### src/rtl/keypad_scan_if.sv
// -----------------------------------------------------------------------------
// keypad_scan_if
// Pin/consumer bundle of the 4x4 keypad scanner.
//   row       : keypad rows, active-low, asynchronous to clk (driven by the board)
//   col       : column drive, active-low one-hot (driven by the scanner)
//   key_value : code of the last accepted key, 16 = none since reset
//   flag      : one-cycle pulse marking a newly accepted key
// Modports:
//   master : the scanner side (samples row, drives col/key_value/flag)
//   slave  : the board/consumer side
// -----------------------------------------------------------------------------
interface keypad_scan_if;
    logic [3:0] row;
    logic [3:0] col;
    logic [4:0] key_value;
    logic       flag;

    modport master (input row, output col, output key_value, output flag);
    modport slave  (output row, input col, input key_value, input flag);
endinterface

### src/rtl/keypad_scan.sv
// -----------------------------------------------------------------------------
// keypad_scan
// 4x4 matrix keypad scanner and press/release debouncer. Walks an active-low
// column across the matrix, samples the synchronized rows at the end of each
// column dwell, debounces the press, emits one flag pulse with the key code
// (row_idx*4 + col_idx) and then debounces the release before scanning again.
//
// Parameters:
//   SCAN_DIV     : cycles each column is driven before its rows are sampled
//   DEBOUNCE_CNT : consecutive stable cycles to accept a press or a release
//   REPEAT_CNT   : auto-repeat period while a key is held (KEY_REPEAT_EN only)
//
// Ports:
//   clk   : system clock, rising edge
//   rst_n : asynchronous active-low reset
//   kp    : keypad_scan_if.master (row in; col, key_value, flag out)
//
// Build option:
//   KEY_REPEAT_EN : when defined, a held key re-pulses flag every REPEAT_CNT
//                   cycles with key_value unchanged.
// -----------------------------------------------------------------------------
module keypad_scan #(
    parameter logic [15:0] SCAN_DIV     = 16'd1000,
    parameter logic [19:0] DEBOUNCE_CNT = 20'd500000,
    parameter logic [23:0] REPEAT_CNT   = 24'd5000000
) (
    input  logic          clk,
    input  logic          rst_n,
    keypad_scan_if.master kp
);

    typedef enum logic [1:0] {
        ST_SCAN,
        ST_PRESS_DB,
        ST_HOLD,
        ST_REL_DB
    } state_t;

    state_t      state;
    logic [3:0]  row_m;
    logic [3:0]  row_s;
    logic [1:0]  col_idx;
    logic [1:0]  row_idx;
    logic [15:0] scan_cnt;
    logic [19:0] db_cnt;
    logic [4:0]  key_value_q;
    logic        flag_q;

`ifdef KEY_REPEAT_EN
    logic [23:0] rep_cnt;
`else
    // Repeat period is meaningless without the repeat feature; fold it into
    // a deliberately unused net so the parameter list stays uniform.
    logic unused_repeat_cnt;
    assign unused_repeat_cnt = ^REPEAT_CNT;
`endif

    // Lowest-index low row wins when several keys share the sampled column.
    function automatic logic [1:0] lowest_low(input logic [3:0] r);
        if (!r[0])      lowest_low = 2'd0;
        else if (!r[1]) lowest_low = 2'd1;
        else if (!r[2]) lowest_low = 2'd2;
        else            lowest_low = 2'd3;
    endfunction

    // Rows idle high, so the synchronizer resets to "no key" rather than 0,
    // which would look like every row pressed.
    always_ff @(posedge clk or negedge rst_n) begin
        if (!rst_n) begin
            row_m <= 4'hF;
            row_s <= 4'hF;
        end else begin
            // NOTE: registers take non-blocking assignments so every flop
            // samples pre-edge values regardless of statement order.
            row_m <= kp.row;
            row_s <= row_m;
        end
    end

    always_ff @(posedge clk or negedge rst_n) begin
        if (!rst_n) begin
            state       <= ST_SCAN;
            col_idx     <= 2'd0;
            row_idx     <= 2'd0;
            scan_cnt    <= 16'd0;
            db_cnt      <= 20'd0;
            key_value_q <= 5'd16;
            flag_q      <= 1'b0;
`ifdef KEY_REPEAT_EN
            rep_cnt     <= 24'd0;
`endif
        end else begin
            flag_q <= 1'b0;
            unique case (state)
                ST_SCAN: begin
                    if (scan_cnt == SCAN_DIV - 16'd1) begin
                        scan_cnt <= 16'd0;
                        if (row_s != 4'hF) begin
                            row_idx <= lowest_low(row_s);
                            db_cnt  <= 20'd0;
                            state   <= ST_PRESS_DB;
                        end else begin
                            col_idx <= col_idx + 2'd1;
                        end
                    end else begin
                        scan_cnt <= scan_cnt + 16'd1;
                    end
                end

                ST_PRESS_DB: begin
                    // Column stays frozen; only the latched row is watched.
                    if (row_s[row_idx]) begin
                        col_idx <= col_idx + 2'd1;
                        state   <= ST_SCAN;
                    end else if (db_cnt == DEBOUNCE_CNT - 20'd1) begin
                        key_value_q <= {1'b0, row_idx, col_idx};
                        flag_q      <= 1'b1;
                        state       <= ST_HOLD;
                    end else begin
                        db_cnt <= db_cnt + 20'd1;
                    end
                end

                ST_HOLD: begin
                    if (row_s == 4'hF) begin
                        db_cnt <= 20'd0;
                        state  <= ST_REL_DB;
`ifdef KEY_REPEAT_EN
                        rep_cnt <= 24'd0;
                    end else if (rep_cnt == REPEAT_CNT - 24'd1) begin
                        flag_q  <= 1'b1;
                        rep_cnt <= 24'd0;
                    end else begin
                        rep_cnt <= rep_cnt + 24'd1;
`endif
                    end
                end

                ST_REL_DB: begin
                    // Any low row means the release was a bounce.
                    if (row_s != 4'hF) begin
                        state <= ST_HOLD;
                    end else if (db_cnt == DEBOUNCE_CNT - 20'd1) begin
                        col_idx  <= 2'd0;
                        scan_cnt <= 16'd0;
                        state    <= ST_SCAN;
                    end else begin
                        db_cnt <= db_cnt + 20'd1;
                    end
                end

                default: state <= ST_SCAN;
            endcase
        end
    end

    assign kp.col       = 4'b1111 ^ (4'b0001 << col_idx);
    assign kp.key_value = key_value_q;
    assign kp.flag      = flag_q;

endmodule
### src/flat_wrapper.sv
// flat-port wrapper written by rule: the top's interface ports become plain ports
module keypad_scan_flat 
#(
    parameter logic [15:0] SCAN_DIV     = 16'd1000,
    parameter logic [19:0] DEBOUNCE_CNT = 20'd500000,
    parameter logic [23:0] REPEAT_CNT   = 24'd5000000
)
  (clk, rst_n, kp_row, kp_col, kp_key_value, kp_flag);
  keypad_scan_if kp_i ();
  input  logic clk;
  input  logic rst_n;
  input wire logic [$bits(kp_i.row)-1:0] kp_row;
  output wire logic [$bits(kp_i.col)-1:0] kp_col;
  output wire logic [$bits(kp_i.key_value)-1:0] kp_key_value;
  output wire logic [$bits(kp_i.flag)-1:0] kp_flag;
  assign kp_i.row = kp_row;
  assign kp_col = kp_i.col;
  assign kp_key_value = kp_i.key_value;
  assign kp_flag = kp_i.flag;
  keypad_scan #(.SCAN_DIV(SCAN_DIV), .DEBOUNCE_CNT(DEBOUNCE_CNT), .REPEAT_CNT(REPEAT_CNT)) u_core (.clk(clk), .rst_n(rst_n), .kp(kp_i));
endmodule
### config.mk
export PLATFORM = ihp-sg13g2
export DESIGN_NAME = keypad_scan_flat
export DESIGN_NICKNAME = d
export VERILOG_FILES = /design/src/rtl/keypad_scan_if.sv /design/src/rtl/keypad_scan.sv /design/src/flat_wrapper.sv
export SDC_FILE = /design/constraint.sdc
export NUM_CORES = 1
export LEC_CHECK = 0
export BUFFER_PORTS_ARGS = -buffer_cell sg13g2_buf_1
export CAP_MARGIN = 20
export CORE_UTILIZATION = 56
export CTS_BUF_LIST = sg13g2_buf_4 sg13g2_buf_8
export DETAILED_ROUTE_END_ITERATION = 10
export PLACE_DENSITY = 0.8
export SETUP_SLACK_MARGIN = 0.15
export SYNTH_ARGS = -nofsm -noshare
export SYNTH_HDL_FRONTEND = slang
export SYNTH_SLANG_ARGS = --single-unit
### constraint.sdc
create_clock -name clk -period 1.5 [get_ports clk]
set_clock_uncertainty 0.05 [all_clocks]
set_input_delay 0.15 -clock clk [delete_from_list [all_inputs] [get_ports clk]]
set_output_delay 0.15 -clock clk [all_outputs]
set_load 0.02 [all_outputs]
==> results.txt, run 1 <==
Status: finished, final reports clean
CTS tree: built
IO Pins: 16
Dpl cell area: 5580 sq um
Slew HR: 87.5%
Critical path startpoint category: register
Final period utilization: 97.4%
Global Route Usage Sum: 7.73%
Fin. Hold Viols: 0
Vias: 2634
Global-route wire length before repair: 15500 microns
Worst Hold Path Cells: 0
Worst-case reg-to-reg path depth: 8
PwrDens: 415 nW/um^2
Placer Congestion: 0.509
IO Port Bufs: 15
Die Height: 132 microns
Switching share of power: 13.6%
Well-Tap Cells: 0
Die Wd: 132 microns
Tmin final: 1.46 ns
Combinational share of power: 2.0%
Most frequent cells in the layout: 66 x buf_1, 39 x dfrbpq_1, 29 x inv_1, 24 x nand3_1
WHS Endpoint: u_core.row_s[3]
Die area: 17400 sq um
Fmax: 685 MHz
Cell accounting for the most synthesized area: dfrbpq_1
Commonest non-fill, non-tap cell in the layout: buf_1
CP Cell Sequence: and4_1 -> nand4_1 -> or3_1 -> a221oi_1 -> buf_4 -> buf_8 -> inv_8 -> o21ai_1
RSZ-0062 raised after global routing: true
CP max FO: 5
Synthesis-to-layout area growth: 20.3%
DRT antenna net count: 0
Largest net degree at the start of global routing: 9
WP data required: 1.55 ns
Final core utilization: 69.5%
Int Pwr: 2.26 mW
Synth Instances: 307
Sequential power share: 76.7%
Clock share of power: 21.3%
TritonCTS buffer count: 9
Grt total ovfl: 0
DRT Wirelength: 9640 microns
Mapped cell area: 5240 sq um
Clock edge transition at the registers on the reported setup and hold paths: 0.05 ns
Crit-path max cell delay: 0.20 ns
Max-fanout violation count: 0
Starting Density: 57.8%
Syn nets: 313
Cell type of the slowest stage on the worst timing path: dfrbpq_1
CP Class: reg -> reg
Avg Inst Size Synth: 17.1 sq um
Share of layout cells above drive strength 1: 16.9%
Wirelength per Cell: 23.9 microns
End of the worst register-to-register path: u_core.db_cnt[14]
Max cap viols: 0
ANT cells: 0
Post-synth top area share: 52.4%
Lkg Pwr: 212 nW
Arr. time, crit path: 1.51 ns
Htree depth: 3
Sequential area share after synthesis: 52.4%
Core Area: 9070 sq um
Finished Cell Area: 6300 sq um
Non-Filler Instances: 403
R2R Setup Slk: 0.04 ns
Number of global-route vias before repair: 2556
Final Max Slew Viols: 0
Top post-synthesis cells by area: dfrbpq_1 52%, nand3_1 4.2%, o21ai_1 4.0%
Setup crit start: u_core.db_cnt[13]
Hold WC Path Type: reg -> reg
Synth unique cells: 32
Slew at the pin closest to its max-slew limit: 0.313 ns
HP Start: u_core.row_m[3]
Synth warnings: 1
Psw: 0.357 mW
Row Count: 25
Initial antenna violation count: 0
Setup Viol. Count Final: 0
# DRC: 0
Worst-Skew Late Latency: 0.23 ns
Max clock buf depth: 2
First-pass DRT Iterations: 4
DP HPWL: 6740 microns
Reg-to-Reg Start: u_core.db_cnt[13]
DR vias/cell: 6.54
Initial DRC Count: 283
VDD IR max: 0.00432 V
Setup crit end kind: register
CTS Sinks: 56
Placed Cells: 351
Clock Tree Root: buf_4
Nets: 405
Yosys reg bits: 56
==> per-stage QoR <==
| step | total power, mW | TNS [ns] | setup slack [ns] | hold WS (ns) |
|---|---|---|---|---|
| after global placement | 2.08 | 0 | 0.0251 | 0.134 |
| final | 2.62 | 0 | 0.0397 | 0.145 |
| after detailed placement | 2.08 | 0 | 0.0142 | 0.134 |
| after floorplan | 2.05 | 0 | 0.106 | 0.134 |
| after CTS | 2.63 | 0 | 0.0694 | 0.148 |
| after global routing | 2.69 | -0.325 | -0.0566 | 0.152 |
==> how the worst max path moves through the flow <==
stage	endpoint	slack (ns)
3_3_place_gp	u_core.db_cnt[10]	0.03
3_5_place_dp	u_core.db_cnt[10]	0.01
5_1_grt	u_core.db_cnt[5]	-0.06
6_report	u_core.db_cnt[14]	0.04
4_1_cts	u_core.db_cnt[4]	0.07
2_1_floorplan	u_core.db_cnt[4]	0.11
==> metal layers <==
| metal | up-vias | part of all wire [%] | global-route usage (%) | wire length [microns] |
|---|---|---|---|---|
| Metal5 | - | 0.66 | 0 | 64 |
| Metal4 | 5 | 6.3 | 0.0544 | 603 |
| Metal3 | 108 | 43 | 11.9 | 4190 |
| Metal2 | 1200 | 50 | 19.9 | 4790 |
| Metal1 | 1321 | - | - | - |
==> synthesized netlist by cell type, drive strengths merged <==
library cell	count
nand2b	5
a221oi	3
a21o	6
mux2	9
or2	6
and2	4
and4	6
xor2	7
nand4	14
nor3	12
or4	2
or3	5
nand2	25
nor2	23
o21ai	23
and3	4
nand3	24
buf	10
inv	24
nor2b	2
a21oi	10
nor4	9
nand3b	3
a22oi	6
dfrbpq	56
mux4	1
xnor2	8
==> power groups by stage <==
stage,sequential [mW],combinational (mW),clock (mW)
floorplan,2.03,0.0120,0
global placement,2.03,0.0416,0
detailed placement,2.03,0.0428,0
CTS,2.00,0.0498,0.571
global route,2.01,0.0581,0.625
finish,2.01,0.0524,0.556
==> worst max-delay path, delay by kind of cell (launching register included) <==
family | cells | cell delay (ns)
AND/OR/NAND/NOR | 3 | 0.53
buffers and inverters | 3 | 0.28
AO/OA/AOI/OAI | 2 | 0.27
flip-flops | 1 | 0.20
==> cells by family after synthesis <==
family,count (synthesis),share of synthesized area [%]
mux,10,3.84
xor+xnor,15,4.16
buf+inv,34,4.12
simple gates,144,26.3
compound gates,48,9.24
flops,56,52.4
==> sequential cells by signal (all words and copies together), names as in the netlist <==
register / flops
u_core.col_idx: 2
u_core.scan_cnt: 16
u_core.row_m: 4
u_core.kp.key_value: 5
u_core.db_cnt: 20
u_core.kp.flag: 1
u_core.row_idx: 2
u_core.row_s: 4
u_core.state: 2
==> final cells by class <==
class                           instances  area, sq um
Inverter                               24          143
Fill cell                             401         2770
Timing Repair Buffer                   91          838
Clock inverter                          6         32.7
Sequential cell                        56         2770
Multi-Input combinational cell        217         2380
Clock buffer                            9          131
==> what timing repair did <==
item	CTS	global route
setup buffers	8	25
gates resized for setup	11	40
endpoints found under the hold margin	4	0
pin swaps	10	28
setup endpoints to repair	42	46
hold buffers	4	0
cloned	0	0
(Power assumes the default switching activity.)
==> run 2: changes to the inputs <==
CTS_CLUSTER_SIZE = 4   (was unset)
PLACE_DENSITY = 0.87   (was 0.8)
==> results.txt, run 2 (synthesis gave the netlist of run 1 again) <==
Status: finished, final reports clean
Hold WC Path Type: in -> async
Overall Power: 2.63 mW
Biggest register: u_core.db_cnt
Max cap viols: 0
Die Wd: 132 microns
Place WS: 0.0390 ns
Die Height: 132 microns
CP Class: reg -> reg
DP HPWL: 6540 microns
Vias: 2833
CTS tree: built
IO Port Bufs: 15
RSZ-0062 raised after global routing: true
Worst setup margin: 0.0955 ns
Tmin final: 1.40 ns
Global Route Usage Sum: 7.81%
Grt total ovfl: 0
Final core utilization: 70.2%
TritonCTS buffer count: 9
Slew HR: 91.0%
Finished Cell Area: 6370 sq um
Initial DRC Count: 305
Clock Tree Root: buf_4
Row Count: 25
Dpl cell area: 5580 sq um
R2R Setup Slk: 0.1 ns
Placer Congestion: 0.494
Core Area: 9070 sq um
Slew at the pin closest to its max-slew limit: 0.226 ns
Commonest non-fill, non-tap cell in the layout: buf_1
WL Metal2: 5790 microns
Worst-case reg-to-reg path depth: 8
Critical path startpoint category: register
Final Max Slew Viols: 0
Htree depth: 3
Arr. time, crit path: 1.46 ns
Well-Tap Cells: 0
DRT antenna net count: 0
Non-Filler Instances: 409
WHS: 0.146 ns
Initial antenna violation count: 0
WP data required: 1.55 ns
Largest net degree at the start of global routing: 9
Max clock buf depth: 2
CP max FO: 7
Clock edge transition at the registers on the reported setup and hold paths: 0.06 ns
VDD IR max: 0.00530 V
Global-route wire length before repair: 15600 microns
Starting Density: 57.8%
Wirelength per Cell: 25.8 microns
Fin Setup TNS: 0 ns
Max reg flops: 20
Die area: 17400 sq um
Setup Viol. Count Final: 0
First-pass DRT Iterations: 4
Fin. Hold Viols: 0
Metal3 WL: 3860 microns
Nets: 410
Placed Cells: 352
ANT cells: 0
CTS Sinks: 56
Setup crit end kind: register
Synthesis-to-layout area growth: 21.6%
Max-fanout violation count: 0
Share of layout cells above drive strength 1: 19.8%
Lkg Pwr: 210 nW
Final period utilization: 93.6%
PwrDens: 413 nW/um^2
Fmax: 712 MHz
Metal4 Wirelength: 906 microns
DR vias/cell: 6.93
DRT Wirelength: 10600 microns
IO Pins: 16
Number of global-route vias before repair: 2464
# DRC: 0
Most frequent cells in the layout: 65 x buf_1, 33 x dfrbpq_1, 30 x inv_1, 24 x nand3_1
Worst-Skew Late Latency: 0.24 ns
==> run 2: cell count changes in the layout (fill, tap and decap cells not counted), sizes merged <==
cell | before | now
inv | 30 | 31
buf | 96 | 101
==> run 2: timing repair <==
item | CTS | global route
gates resized for setup | 22 | 38
setup endpoints to repair | 36 | 41
endpoints found under the hold margin | 4 | 0
setup buffers | 17 | 20
pin swaps | 16 | 23
hold buffers | 4 | 0
==> run 2: routing by layer <==
metal | share of wire, % | track usage (%) | up-vias
Metal3 | 37 | 10.3 | 185
Metal2 | 55 | 22.5 | 1310
Metal4 | 8.6 | 0 | 2
Metal5 | 0.0095 | 0 | -
Metal1 | - | - | 1336
==> run 2: path summary, 6_finish.rpt <==
path	from	end
max	u_core.db_cnt[0]	u_core.db_cnt[4]
min	rst_n	u_core.scan_cnt[4]
max reg2reg	u_core.db_cnt[0]	u_core.db_cnt[4]
min reg2reg	u_core.row_m[1]	u_core.row_s[1]
max in group asynchronous	rst_n	u_core.db_cnt[16]
min in group clk	u_core.row_m[1]	u_core.row_s[1]
==> run 2: area by class of cell <==
type / instances / area, sq um
clock inverters: 7 / 38.1
repair buffers: 96 / 887
flip-flops and latches: 56 / 2790
clock buffers: 9 / 131
fillers: 387 / 2700
multi-input cells: 217 / 2390
inverters: 24 / 143
==> run 2: critical path: stages, from the launching register on <==
cell      delay (ns)
dfrbpq_2        0.24
and4_1          0.19
nand2_2         0.06
or3_1           0.18
a221oi_1        0.16
buf_2           0.16
buf_8           0.11
a21oi_2         0.03
o21ai_1         0.10
==> run 2: power by group <==
group          switching (mW)  internal, mW
clock                   0.331         0.236
sequential            0.00413          2.01
combinational          0.0331        0.0203
==> run 3: changes to the inputs <==
CORE_ASPECT_RATIO = 0.5   (was unset)
==> results.txt, run 3 (synthesis gave the netlist of run 1 again) <==
Critical path's top delay family: simple AND/OR/NAND/NOR gates
Row Count: 17
R2R Setup Slk: 0.05 ns
Non-Filler Instances: 406
DR vias/cell: 7.08
Die Height: 103 microns
Final period utilization: 96.5%
Starting Density: 59.8%
CP Cell Sequence: and4_2 -> nand2_2 -> or3_1 -> a221oi_1 -> buf_4 -> buf_2 -> nand2_1 -> o21ai_1
Max-fanout violation count: 0
CP Class: reg -> reg
Slew HR: 89.3%
Arr. time, crit path: 1.51 ns
Critical path startpoint category: register
Number of global-route vias before repair: 2505
Slew at the pin closest to its max-slew limit: 0.269 ns
Setup crit start: u_core.db_cnt[2]
Setup crit end kind: register
Most frequent cells in the layout: 63 x buf_1, 37 x dfrbpq_1, 30 x inv_1, 24 x nand3_1, 23 x o21ai_1
Biggest register: u_core.db_cnt
WHS Endpoint: u_core.row_s[0]
Metal2 usage: 20.2%
Die area: 17800 sq um
Clock Tree Root: buf_4
Status: finished, final reports clean
Largest net degree at the start of global routing: 9
GR peak layer: Metal2
Worst-case reg-to-reg path depth: 8
Lkg Pwr: 200 nW
Share of layout cells above drive strength 1: 20.4%
WP data required: 1.56 ns
Reg-to-Reg Start: u_core.db_cnt[2]
Footprint of the multi-input gates: 2410 sq um
ANT cells: 0
RSZ-0062 raised after global routing: true
Setup Viol. Count Final: 0
Global Route Usage Sum: 7.58%
Placed Cells: 347
Number of fill cells in the layout: 332
CP bufs+invs: 2
Max cap viols: 0
Fin Setup TNS: 0 ns
Worst Hold Path Cells: 0
Initial antenna violation count: 0
Synthesis-to-layout area growth: 20.6%
PwrDens: 417 nW/um^2
Max clock buf depth: 2
Worst-Skew Late Latency: 0.24 ns
Final Max Slew Viols: 0
FF+latch area: 2780 sq um
Nets: 407
Die Wd: 172 microns
HP Start: u_core.row_m[0]
End of the worst register-to-register path: u_core.db_cnt[3]
Clock edge transition at the registers on the reported setup and hold paths: 0.06 ns
CTS Sinks: 56
CTS tree: built
Core Area: 8760 sq um
CP max FO: 8
TritonCTS buffer count: 9
First-pass DRT Iterations: 5
IO Pins: 16
Fmax: 691 MHz
Cell type of the slowest stage on the worst timing path: dfrbpq_2
IO Port Bufs: 15
Well-Tap Cells: 0
Grt Metal3 use: 10.9%
Fin. Hold Viols: 0
# DRC: 0
Tmin final: 1.45 ns
Max reg flops: 20
VDD IR max: 0.00437 V
Global-route wire length before repair: 15600 microns
Hold WC Path Type: reg -> reg
Vias: 2873
Wirelength per Cell: 26.9 microns
Grt Metal4 use: 0.307%
Crit-path max cell delay: 0.23 ns
Commonest non-fill, non-tap cell in the layout: buf_1
Placer Congestion: 0.468
Htree depth: 3
Initial DRC Count: 351
Grt total ovfl: 0
DP HPWL: 6410 microns
DRT antenna net count: 0
DRT Wirelength: 10900 microns
-- run 3: changes by cell type in the layout (fill, tap and decap cells not counted), sizes merged --
cell | previous run | this run
buf | 101 | 98
-- run 3: timing repair --
item | in CTS | in global routing
hold buffers | 4 | 0
setup buffers | 13 | 26
cloned | 0 | 0
endpoints found under the hold margin | 4 | 0
pin swaps | 9 | 23
endpoints found under the setup margin | 43 | 46
gates resized for setup | 23 | 36
-- run 3: how the worst max path moves through the flow --
stage	endpoint	depth (start not counted)	slack, ns
after floorplan	u_core.db_cnt[4]	8	0.11
after global placement	u_core.db_cnt[6]	6	0.09
after detailed placement	u_core.db_cnt[11]	7	0.02
after CTS	u_core.db_cnt[7]	8	0.1
after global routing	u_core.db_cnt[0]	8	-0.02
final	u_core.db_cnt[3]	8	0.05
-- run 3: stage by stage --
stage | worst slack (ns) | util, % | total power, mW | hold slack (ns) | instance area, sq um
3_3_place_gp | 0.0854 | 63.3 | 2.07 | 0.134 | 5540
6_report | 0.0519 | 72.2 | 2.64 | 0.142 | 6320
2_1_floorplan | 0.106 | - | 2.05 | 0.134 | 5270
4_1_cts | 0.0981 | 68.2 | 2.63 | 0.144 | 5970
3_5_place_dp | 0.0190 | 63.3 | 2.07 | 0.134 | 5540
5_1_grt | -0.0170 | 72.2 | 2.71 | 0.151 | 6320
-- run 3: final cells by class --
type / count / area share [%]
sequential: 56 / 43.9
clock inverter: 7 / 0.603
timing repair buffer: 93 / 13.1
inverter: 24 / 2.10
clock buffer: 9 / 2.07
multi-input combinational: 217 / 38.2
-- run 3: worst register-to-register path, stage delays in order, from the launching register on --
cell and delay [ns]:
dfrbpq_2 0.23, and4_2 0.23, nand2_2 0.11, or3_1 0.19
a221oi_1 0.14, buf_4 0.17, buf_2 0.10, nand2_1 0.06
o21ai_1 0.05
-- run 3: report_power, final --
group	internal, mW	switching (mW)
logic	0.0189	0.0326
registers	2.00	0.00369
clock network	0.236	0.342
-- run 3: per-layer routing --
metal   share of wire (%)  wire length (microns)
Metal5               0.49                     54
Metal4                 11                   1220
Metal3                 37                   4070
Metal2                 51                   5580
